[config.mk]
export PLATFORM = asap7
export DESIGN_NAME = chan_mux_reg
export DESIGN_NICKNAME = d
export VERILOG_FILES = /design/src/rtl/chan_mux_reg_pkg.sv /design/src/rtl/chan_mux_reg_scan_ctr.sv /design/src/rtl/chan_mux_reg.sv
export SDC_FILE = /design/constraint.sdc
export NUM_CORES = 1
export LEC_CHECK = 0
export ABC_AREA = 1
export BUFFER_PORTS_ARGS = -buffer_cell BUFx4_ASAP7_75t_R
export CAP_MARGIN = 20
export CORE_AREA = 1 1 5.1 5.3
export CORNER = BC
export CTS_BUF_LIST = BUFx16f_ASAP7_75t_R
export DETAILED_ROUTE_END_ITERATION = 6
export DIE_AREA = 0 0 6.1 6.3
export GPL_ROUTABILITY_DRIVEN = 0
export PLACE_DENSITY = 0.73
export REMOVE_ABC_BUFFERS = 1
export SETUP_SLACK_MARGIN = 40.0
export SLEW_MARGIN = 20
export SYNTH_ARGS = -nofsm -noshare
export SYNTH_HDL_FRONTEND = slang
export SYNTH_HIERARCHICAL = 1
export SYNTH_MINIMUM_KEEP_SIZE = 0
export SYNTH_SLANG_ARGS = --single-unit
[constraint.sdc]
# times in ps, capacitances in fF
create_clock -name clk -period 170 [get_ports clk]
set_input_delay 25.5 -clock clk [delete_from_list [all_inputs] [get_ports clk]]
set_output_delay 25.5 -clock clk [all_outputs]
set_load 2 [all_outputs]
[src/rtl/chan_mux_reg_pkg.sv]
// Shared definitions for the channel mux lab block: mode codes, FSM state
// encoding and an elaboration-time clog2 shared with the other lab blocks.
package chan_mux_reg_pkg;

  localparam logic MODE_MANUAL = 1'b0;
  localparam logic MODE_SCAN   = 1'b1;

  // Output stage state; the encoding doubles as out_valid.
  typedef enum logic {
    ST_EMPTY = 1'b0,
    ST_FULL  = 1'b1
  } state_e;

  function automatic int clog2(input int n);
    int r;
    int v;
    r = 0;
    v = n - 1;
    while (v > 0) begin
      r++;
      v = v >> 1;
    end
    return r;
  endfunction

endpackage

[src/rtl/chan_mux_reg_scan_ctr.sv]
// Mod-NCH scan pointer. ptr is the pointer in effect this cycle (clr already
// applied); wrap flags an inc that steps from NCH-1 back to 0.
module chan_scan_ctr #(
  parameter int NCH  = 4,
  parameter int SELW = 2
) (
  input  logic            clk,
  input  logic            rst_n,
  input  logic            clr,
  input  logic            inc,
  output logic [SELW-1:0] ptr,
  output logic            wrap
);

  localparam logic [SELW-1:0] LAST = SELW'(NCH - 1);

  logic [SELW-1:0] cnt_q;

  // clr wins over the stored count; a coincident inc counts the capture that
  // was just taken from the restarted pointer, so the next one is ch 1.
  assign ptr  = clr ? '0 : cnt_q;
  assign wrap = inc && (ptr == LAST);

  always_ff @(posedge clk or negedge rst_n) begin
    if (!rst_n) begin
      cnt_q <= '0;
    end else if (inc) begin
      cnt_q <= wrap ? '0 : ptr + 1'b1;
    end else if (clr) begin
      cnt_q <= '0;
    end
  end

endmodule

[src/rtl/chan_mux_reg.sv]
// NCH-channel, WIDTH-bit registered mux with a valid/ready output stage and
// an auto-scan mode. Define CHAN_MUX_PARITY_EN to add the out_par output.
module chan_mux_reg
  import chan_mux_reg_pkg::*;
#(
  parameter int WIDTH = 1,
  parameter int NCH   = 4,
  parameter int SELW  = 2
) (
  input  logic                 clk,
  input  logic                 rst_n,
  input  logic [NCH*WIDTH-1:0] in_data,
  input  logic [SELW-1:0]      sel,
  input  logic                 mode,
  input  logic                 in_valid,
  input  logic                 out_ready,
  output logic [WIDTH-1:0]     out_data,
  output logic [SELW-1:0]      out_chan,
  output logic                 out_valid,
  output logic                 scan_wrap,
`ifdef CHAN_MUX_PARITY_EN
  output logic                 out_par,
`endif
  output logic                 sel_err
);

  generate
    if (NCH < 2 || SELW != clog2(NCH)) begin : g_cfg_err
      $error("chan_mux_reg: need NCH >= 2 and SELW == clog2(NCH)");
    end
  endgenerate

  state_e          state;
  logic            mode_q;
  logic            accept;
  logic            scan_clr;
  logic            scan_inc;
  logic            scan_wrap_c;
  logic            bad_sel;
  logic [SELW-1:0] scan_ptr;
  logic [SELW-1:0] ch;
  logic [WIDTH-1:0] ch_data;
  logic [WIDTH-1:0] lane [NCH];

  for (genvar g = 0; g < NCH; g++) begin : g_lane
    assign lane[g] = in_data[g*WIDTH +: WIDTH];
  end

  assign accept   = in_valid && (state == ST_EMPTY || out_ready);
  assign scan_clr = (mode == MODE_SCAN) && (mode_q == MODE_MANUAL);
  assign scan_inc = accept && (mode == MODE_SCAN);
  assign ch       = (mode == MODE_SCAN) ? scan_ptr : sel;
  assign bad_sel  = (mode == MODE_MANUAL) && (int'(sel) >= NCH);

  chan_scan_ctr #(
    .NCH  (NCH),
    .SELW (SELW)
  ) u_scan (
    .clk   (clk),
    .rst_n (rst_n),
    .clr   (scan_clr),
    .inc   (scan_inc),
    .ptr   (scan_ptr),
    .wrap  (scan_wrap_c)
  );

  // Out-of-range selects match no lane and so deliver zero.
  always_comb begin
    ch_data = '0;
    for (int k = 0; k < NCH; k++) begin
      if (int'(ch) == k) ch_data = lane[k];
    end
  end

  assign out_valid = (state == ST_FULL);

  always_ff @(posedge clk or negedge rst_n) begin
    if (!rst_n) begin
      state     <= ST_EMPTY;
      mode_q    <= MODE_MANUAL;
      out_data  <= '0;
      out_chan  <= '0;
      scan_wrap <= 1'b0;
      sel_err   <= 1'b0;
`ifdef CHAN_MUX_PARITY_EN
      out_par   <= 1'b0;
`endif
    end else begin
      mode_q    <= mode;
      scan_wrap <= scan_wrap_c;
      sel_err   <= accept && bad_sel;
      if (accept) begin
        state    <= ST_FULL;
        out_data <= ch_data;
        out_chan <= ch;
`ifdef CHAN_MUX_PARITY_EN
        out_par  <= ^ch_data;
`endif
      end else if (state == ST_FULL && out_ready) begin
        state <= ST_EMPTY;
      end
    end
  end

endmodule

==> out/qor.csv, run 1 <==
metric,value,unit
ys_ff_latch,8,
grt_max_degree,9,
cpMostUsedCell,OAI21x1,
cts.sinks,8,
grt_pass1_vias,566,
grt_pass1_wl,226,µm
syn2layout_area_growth,53.30,%
p_int,282.1,µW
crit_path_max_incr_delay,40,ps
power_frac_comb,0.264,
drive_gt1_frac,0.4353,
period_share,0.8405,
cp-end-kind,flip-flop,
netlist_area,7.523,µm²
fin_area,11.53,µm²
grtUsageTotal,0.04781,
cts_tree,done,
p_sw_frac,0.2600,
power.total,381.2,µW
r2r_setup_slack,27,ps
syn_avg_cell_area,0.1343,µm²
crit_path_top_delay_cell,DFFASRHQNx1,
path_buf_inv,2,
die_h,6.300,µm
leakagePower,6.377,nW
setup_viol,0,
routed_wl,132,µm
core-area,16.40,µm²
pin_count,17,
path_cells,"AND2x4, NOR2x2, INVx2, NAND2x2, OAI21x1, BUFx3, OAI21x1, AOI21x1",
synth_cell_types,20,
first_pass_iters,3,
yosys_warnings,33,
num_rows,15,
powerDensity,33060,nW/µm²
path_clk_slew,6,ps
routedWlPerCell,1.148,µm
r2r-start,mode_q,
clkPwrFrac,0.523,
synth_top_area_frac,0.4031,
worstSetupPathType,flip-flop to flip-flop,
p_sw,99.12,µW
placed_area,10.03,µm²
synth.area.top_cells,"DFFASRHQNx1 40%, OAI21x1 7.8%, INVx1 6.4%",
yosysTopAreaCell,DFFASRHQNx1,
antenna_left,0,
grt_overflow,0,
drc,0,
dp_cells,107,
r2r_end,out_data,
tightest_slew,38.06,ps
die_w,6.100,µm
period_minus_slack,142.9,ps
tns,0,ps
ys_seq_area_frac,0.4031,
fmax,6998,MHz
numCtsBuffers,3,
fin_nets,98,
io_buffers,15,
fillers,86,
cp_max_fo,3,
vias,530,
crit_family,flip-flops,
clk_path_buf_depth,2,
first_iter_violations,2,
clock_latency,26,ps
p_seq_frac,0.213,
maxCapViolCount,0,
finClkSkew,0.6395,ps
avgViaCountPerCell,4.609,
cp.required,183,ps
die_area,38.43,µm²
grt_setup_unrepaired,true,
worstSetupStartpointType,flip-flop,
initial_core_util,0.4587,
stdcell_count,115,
hp-class,input pin to asynchronous set/reset pin,
slew_viol_final,0,
antenna_cells,0,
max-slew-margin-rel,0.8811,
outcome,finished clean,
peakVddDrop,9111,µV
arrival,155,ps
dpl.hpwl,101.9,µm
h-tree-depth,1,
clockRootBuffer,BUFx16f,
syn_inst,56,
reg2reg_depth,8,
hold_viol,0,
==> through the flow <==
stage               setup WS [ps]  hold slack, ps    util
floorplan                   20.46           8.597       -
global placement            17.17           30.91  0.6116
detailed placement          16.77           31.28  0.6116
CTS                         27.60          0.3157  0.6978
global route                22.33           1.111  0.7031
finish                      27.11          0.4980  0.7031
==> metal layers <==
| layer | vias up | wire [µm] | GRT usage |
|---|---|---|---|
| M1 | 214 | - | - |
| M2 | 289 | 46 | 0.09119 |
| M3 | 19 | 68 | 0.09032 |
| M4 | 8 | 9 | 0.01606 |
| M5 | 0 | 7 | 0.03808 |
| M6 | 0 | 0 | 0 |
| M7 | - | 0 | 0 |
==> placed cells by master, fill, tap and decap left out, drive strengths merged, types with 2 or more instances in the layout <==
cell type | netlist | final
AO21 | 3 | 3
TIEHI | 2 | 8
AOI21 | 4 | 4
NAND2 | 6 | 6
DFFASRHQN | 8 | 8
BUF | 2 | 25
AND2 | 2 | 2
OAI21 | 5 | 5
AND3 | 3 | 3
INV | 12 | 12
NOR2 | 5 | 5
==> final cells by class <==
class | instances | area, µm² | share of cell area
Multi-Input combinational cell | 31 | 3.499 | 0.3034
Sequential cell | 8 | 3.033 | 0.2630
Timing Repair Buffer | 22 | 2.158 | 0.1871
Clock buffer | 3 | 0.9623 | 0.08344
Tap cell | 30 | 0.8748 | 0.07585
Inverter | 12 | 0.6124 | 0.05310
Tie cell | 9 | 0.3937 | 0.03413
==> worst max path at each step <==
stage	startpoint	endpoint	slack [ps]	cells past startpoint
after floorplan	out_valid	u_scan/cnt_q[1]	20	5
after global routing	mode_q	out_data	22	8
final	mode_q	out_data	27	8
after CTS	mode_q	out_data	28	8
after detailed placement	mode	out_data	17	9
after global placement	mode	out_data	17	8
==> state kept, by name (all words and copies together), names as in the netlist <==
signal and flops:
mode_q 1, out_chan 2, out_data 1, out_valid 1, scan_wrap 1, u_scan/cnt_q 2
==> what timing repair did <==
action                                  in CTS  in global routing
endpoints found under the setup margin       4                  4
pin swaps                                    1                  0
setup buffers                                4                  1
endpoints found under the hold margin        0                  0
gates resized for setup                      4                  0
hold buffers                                 0                  0
==> synth_stat cells <==
cell type and count:
XOR2x1 1, AND2x2 2, NAND3x1 1, AOI21x1 4, DFFASRHQNx1 8, BUFx2 1, AND3x2 1, AO21x1 3
BUFx12f 1, NOR2x2 2, NAND2x1 3, INVx1 11, TIELOx1 1, NOR2x1 3, INVx5 1, TIEHIx1 2
AND3x1 2, OR2x2 1, NAND2x2 3, OAI21x1 5
==> cell families (layout without fill, tap and decap cells) <==
kind of cell | after synthesis | in the layout | share of synthesized area
AND/OR/NAND/NOR | 18 | 18 | 0.2597
buffers and inverters | 14 | 37 | 0.1221
AO/OA/AOI/OAI | 12 | 12 | 0.1744
flip-flops | 8 | 8 | 0.4031
other | 3 | 9 | 0.01744
XOR/XNOR | 1 | 1 | 0.02326
==> power by group through the flow <==
stage	clock network, mW	registers, mW	logic [mW]
3_3_place_gp	0	0.0817	0.0861
4_1_cts	0.200	0.0816	0.0993
5_1_grt	0.202	0.0820	0.105
6_report	0.199	0.0812	0.101
2_1_floorplan	0	0.0813	0.0579
3_5_place_dp	0	0.0821	0.0869
==> worst register-to-register path: stages, from the launching register on <==
cell	delay (ps)
DFFASRHQNx1	40
AND2x4	20
NOR2x2	11
INVx2	9
NAND2x2	7
OAI21x1	9
BUFx3	17
OAI21x1	9
AOI21x1	9
Note: power is estimated with default switching activity, not from simulation.
==> run 2: changes to the inputs <==
==> constraint.sdc (replaced) <==
# times in ps, capacitances in fF
create_clock -name clk -period 138 [get_ports clk]
set_input_delay 20.7 -clock clk [delete_from_list [all_inputs] [get_ports clk]]
set_output_delay 20.7 -clock clk [all_outputs]
set_load 2 [all_outputs]
==> out/qor.csv, run 2 (same netlist as run 1, synthesis figures left out) <==
metric,value,unit
stdcell_count,125,
m2_usage,0.08506,
dp_cells,112,
first_iter_violations,4,
die_w,6.100,µm
pin_count,17,
dpl.hpwl,106.9,µm
antenna_left,0,
outcome,"finished, violations left",
maxCapViolCount,0,
peakVddDrop,12780,µV
final_cell_mix,"14 x BUFx3, 10 x BUFx4, 8 x INVx1, 8 x DFFASRHQNx1, 8 x TIEHIx1",
cts.sinks,8,
cp-end-kind,flip-flop,
routed_wl,137,µm
p_int,370.0,µW
clk_path_buf_depth,2,
grt_max_degree,9,
power.total,501.0,µW
routedWlPerCell,1.096,µm
path_clk_slew,6,ps
tns,-2.387,ps
io_buffers,15,
finClkSkew,0.9158,ps
fin_nets,108,
tightest_slew,31.45,ps
period_share,1.017,
power_frac_comb,0.315,
arrival,153,ps
avgViaCountPerCell,4.440,
die_area,38.43,µm²
p_sw,131.1,µW
grt_setup_unrepaired,true,
failed_checks,setup timing,
fmax,7123,MHz
vias,555,
grt-busiest-layer,M3,
grtUsageTotal,0.05110,
p_seq_frac,0.197,
cts_tree,done,
worstSetupStartpointType,flip-flop,
leakagePower,7.526,nW
p_sw_frac,0.2616,
cp_max_fo,3,
core-area,16.40,µm²
final_common_cell,BUFx3,
period_minus_slack,140.4,ps
first_pass_iters,2,
clkPwrFrac,0.488,
num_rows,15,
grt_pass1_vias,570,
drc,0,
grt_use_m3,0.08788,
grt_pass1_wl,226,µm
syn2layout_area_growth,69.39,%
clock_latency,27,ps
setup_viol,1,
cp.required,150,ps
clockRootBuffer,BUFx16f,
antenna_cells,0,
fin_ws,-2.387,ps
grtUsagem4,0.03670,
grt_overflow,0,
hold_viol,0,
powerDensity,39320,nW/µm²
slew_viol_final,0,
reg_top3,"out_chan: 2 flops, u_scan/cnt_q: 2 flops",
h-tree-depth,1,
worstSetupPathType,flip-flop to flip-flop,
hp-class,input pin to flip-flop,
initial_core_util,0.4587,
drive_gt1_frac,0.5158,
die_h,6.300,µm
numCtsBuffers,3,
max-slew-margin-rel,0.9017,
## run 2: cell count changes in the layout (fill, tap and decap cells not counted)
| cell | delta |
|---|---|
| INVx1 | -1 |
| NAND3x2 | +1 |
| NAND3x1 | -1 |
| INVx2 | +1 |
| BUFx2 | +1 |
| BUFx4 | -4 |
| BUFx4f | +3 |
| BUFx3 | +7 |
| BUFx6f | +3 |
## run 2: final timing paths
| path | startpoint | endpoint | slack [ps] | cells past startpoint |
|---|---|---|---|---|
| worst min register to register | out_data | out_data | 50 | 2 |
| worst max-delay path | mode_q | out_data | -2 | 8 |
| worst min-delay path | out_ready | out_valid | 7 | 2 |
| max in group asynchronous | rst_n | out_valid | 121 | 2 |
| worst max register to register | mode_q | out_data | -2 | 8 |
| min in group asynchronous | rst_n | mode_q | 7 | 2 |
## run 2: final cells by class
type                       instances  area, µm²
fill                              93      3.660
clock buffer                       3     0.9623
multi-input combinational         31      3.630
inverter                          12     0.6269
sequential                         8      3.033
tap                               30     0.8748
timing repair buffer              32      3.222
tie                                9     0.3937
## run 2: power groups by stage
stage | clock network [mW] | registers (mW) | logic [mW]
after CTS | 0.246 | 0.0989 | 0.148
after global placement | 0 | 0.0995 | 0.121
after detailed placement | 0 | 0.0995 | 0.123
after floorplan | 0 | 0.100 | 0.0713
final | 0.244 | 0.0988 | 0.158
after global routing | 0.251 | 0.0995 | 0.164
## run 2: repair_timing
action,CTS,global route
pin swaps,3,2
setup buffers,6,3
hold endpoints to repair,8,0
setup endpoints to repair,12,12
cloned,0,0
resized for setup,12,0
hold buffers,1,0
## run 2: per-layer routing
metal / wire [µm] / up-vias
M1: - / 234
M2: 44 / 288
M3: 67 / 23
M4: 13 / 10
M5: 12 / 0
M6: 0 / 0
M7: 0 / -
## run 2: per-stage QoR
step | hold slack [ps] | utilization | instance area (µm²) | setup WS (ps)
2_1_floorplan | 3.797 | - | 7.450 | -11.54
3_3_place_gp | 25.86 | 0.6382 | 10.47 | -6.304
3_5_place_dp | 26.11 | 0.6382 | 10.47 | -7.542
4_1_cts | 5.833 | 0.7609 | 12.48 | -2.448
5_1_grt | 6.159 | 0.7769 | 12.74 | -6.079
6_report | 6.575 | 0.7769 | 12.74 | -2.387
## run 2: worst max-delay path: stages, from the launching register on
cell	delay (ps)
DFFASRHQNx1	39
AND2x4	19
NOR2x2	10
INVx2	8
NAND2x2	6
OAI21x1	9
BUFx3	17
OAI21x1	8
AOI21x1	8
==> run 3: changes to the inputs <==
--- a/config.mk
+++ b/config.mk
@@ -5,7 +5,7 @@
 export SDC_FILE = /design/constraint.sdc
 export NUM_CORES = 1
 export LEC_CHECK = 0
-export ABC_AREA = 1
+export ABC_AREA = 0
 export BUFFER_PORTS_ARGS = -buffer_cell BUFx4_ASAP7_75t_R
 export CAP_MARGIN = 20
 export CORE_AREA = 1 1 5.1 5.3
@@ -14,7 +14,7 @@
 export DETAILED_ROUTE_END_ITERATION = 6
 export DIE_AREA = 0 0 6.1 6.3
 export GPL_ROUTABILITY_DRIVEN = 0
-export PLACE_DENSITY = 0.73
+export PLACE_DENSITY = 0.69
 export REMOVE_ABC_BUFFERS = 1
 export SETUP_SLACK_MARGIN = 40.0
 export SLEW_MARGIN = 20
==> out/qor.csv, run 3 <==
metric,value,unit
worstSetupPathType,flip-flop to flip-flop,
grt_setup_unrepaired,true,
final_common_cell,BUFx3,
yosysTopAreaCell,DFFASRHQNx1,
slew_viol_final,0,
io_buffers,15,
syn2layout_area_growth,76.82,%
vias,557,
path_clk_slew,6,ps
syn_avg_cell_area,0.1369,µm²
r2r_setup_slack,-13,ps
cp-startpoint,mode_q,
seqCellArea,3.033,µm²
netlist_area,6.984,µm²
synth_common_cells,"9 x INVx1, 8 x DFFASRHQNx1, 4 x NAND2x1, 3 x AND2x2, 3 x OA21x2",
cts_tree,done,
hp-class,input pin to asynchronous set/reset pin,
fmax,6640,MHz
die_h,6.300,µm
routed_wl,134,µm
synth_top_area_frac,0.4342,
first_iter_violations,4,
syn_inst,51,
powerDensity,38970,nW/µm²
grt_max_degree,9,
tns,-15.03,ps
dpl.hpwl,95.40,µm
yosys_warnings,33,
initial_core_util,0.4258,
grt_pass1_wl,230,µm
fillers,77,
wl_m3,64,µm
wl_m2,49,µm
final_cell_mix,"15 x BUFx3, 10 x BUFx4, 9 x INVx1",
ys_async_sr_fraction,1.000,
cts.sinks,8,
multi_input_area,3.281,µm²
path_cells,"AND2x4, NOR2x2, AND2x2, AO21x2, OA22x2, OA31x2",
antenna_cells,0,
cp.required,150,ps
h-tree-depth,1,
drc,0,
dp_cells,106,
path_buf_inv,0,
stdcell_count,122,
reg2reg_depth,6,
failed_checks,setup timing,
crit_path_top_delay_cell,DFFASRHQNx1,
ys_seq_area_frac,0.4342,
clock_latency,26,ps
first_pass_iters,2,
hold_viol,0,
period_share,1.091,
leakagePower,6.957,nW
synth_ff_type,DFFASRHQNx1,
die_w,6.100,µm
setup_viol,2,
r2r_end,out_data,
reg_top3,"out_chan: 2 flops, u_scan/cnt_q: 2 flops",
dr_wl_m4,14,µm
arrival,163,ps
fin_nets,105,
max-slew-margin-rel,0.9045,
grtUsageTotal,0.04914,
crit_family,compound AO/OA/AOI/OAI gates,
numCtsBuffers,3,
cp_max_fo,4,
grt_overflow,0,
period_minus_slack,150.6,ps
r2r-start,mode_q,
cp-end-kind,flip-flop,
synth_cell_types,23,
synth.area.top_cells,"DFFASRHQNx1 43%, INVx1 5.6%, AOI211x1 5.0%",
clk_path_buf_depth,2,
drive_gt1_frac,0.5543,
clockRootBuffer,BUFx16f,
core-area,16.40,µm²
avgViaCountPerCell,4.566,
num_rows,15,
finClkSkew,0.6799,ps
die_area,38.43,µm²
ys_ff_latch,8,
fin_ws,-12.59,ps
crit_path_max_incr_delay,39,ps
tightest_slew,30.58,ps
pin_count,17,
worstSetupStartpointType,flip-flop,
outcome,"finished, violations left",
routedWlPerCell,1.098,µm
grt_pass1_vias,581,
yosysMostFrequentCell,INVx1,
maxCapViolCount,0,
peakVddDrop,17460,µV
antenna_left,0,
run 3: timing repair:
action | CTS | global route
pin swaps | 7 | 2
resized for setup | 6 | 2
setup buffers | 9 | 3
hold endpoints to repair | 8 | 0
setup endpoints to repair | 11 | 12
hold buffers | 1 | 0
run 3: cell type report:
type                            instances  area share
Timing Repair Buffer                   33      0.2656
Tap cell                               30     0.07084
Multi-Input combinational cell         28      0.2656
Clock buffer                            3     0.07792
Inverter                               11     0.04250
Sequential cell                         8      0.2456
Tie cell                                9     0.03188
run 3: kinds of logic (layout without fill, tap and decap cells):
| group | count (synthesis) | count (layout) | synth area share |
|---|---|---|---|
| compound gates | 15 | 15 | 0.2672 |
| xor+xnor | 1 | 1 | 0.02505 |
| buf+inv | 12 | 47 | 0.08559 |
| flops | 8 | 8 | 0.4342 |
| simple gates | 12 | 12 | 0.1691 |
| other cells | 3 | 9 | 0.01879 |
run 3: power by group:
| part | internal [mW] | switching [mW] |
|---|---|---|
| clock network | 0.197 | 0.0466 |
| logic | 0.0848 | 0.0548 |
| registers | 0.0874 | 0.0103 |
| total | 0.370 | 0.112 |
run 3: metrics by stage:
stage	hold WS (ps)	util	setup slack, ps	power, mW	area, µm²
after floorplan	3.797	-	-13.47	0.1592	7.173
final	6.655	0.7529	-12.59	0.4812	12.35
after CTS	6.892	0.7298	-11.86	0.4702	11.97
after global routing	7.508	0.7529	-17.30	0.4933	12.35
after detailed placement	26.08	0.6107	-17.27	0.1996	10.02
after global placement	26.01	0.6107	-15.97	0.1992	10.02
run 3: worst max-delay path by stage:
stage	to	cells after the start
6_report	out_data	6
5_1_grt	out_data	6
4_1_cts	out_data	6
3_5_place_dp	out_data	6
3_3_place_gp	out_data	6
2_1_floorplan	out_data	6
run 3: worst register-to-register path, delay by kind of cell (launching register included):
family | cells | stage delay, ps
AO/OA/AOI/OAI | 3 | 51
flip-flops | 1 | 39
AND/OR/NAND/NOR | 3 | 46
run 3: layer usage:
metal / vias up / GRT usage / share of wire
M2: 292 / 0.09928 / 0.37
M6: 0 / 0 / 0
M3: 27 / 0.08788 / 0.48
M5: 0 / 0.02720 / 0.037
M7: - / 0 / 0
M1: 232 / - / -
M4: 6 / 0.02982 / 0.10
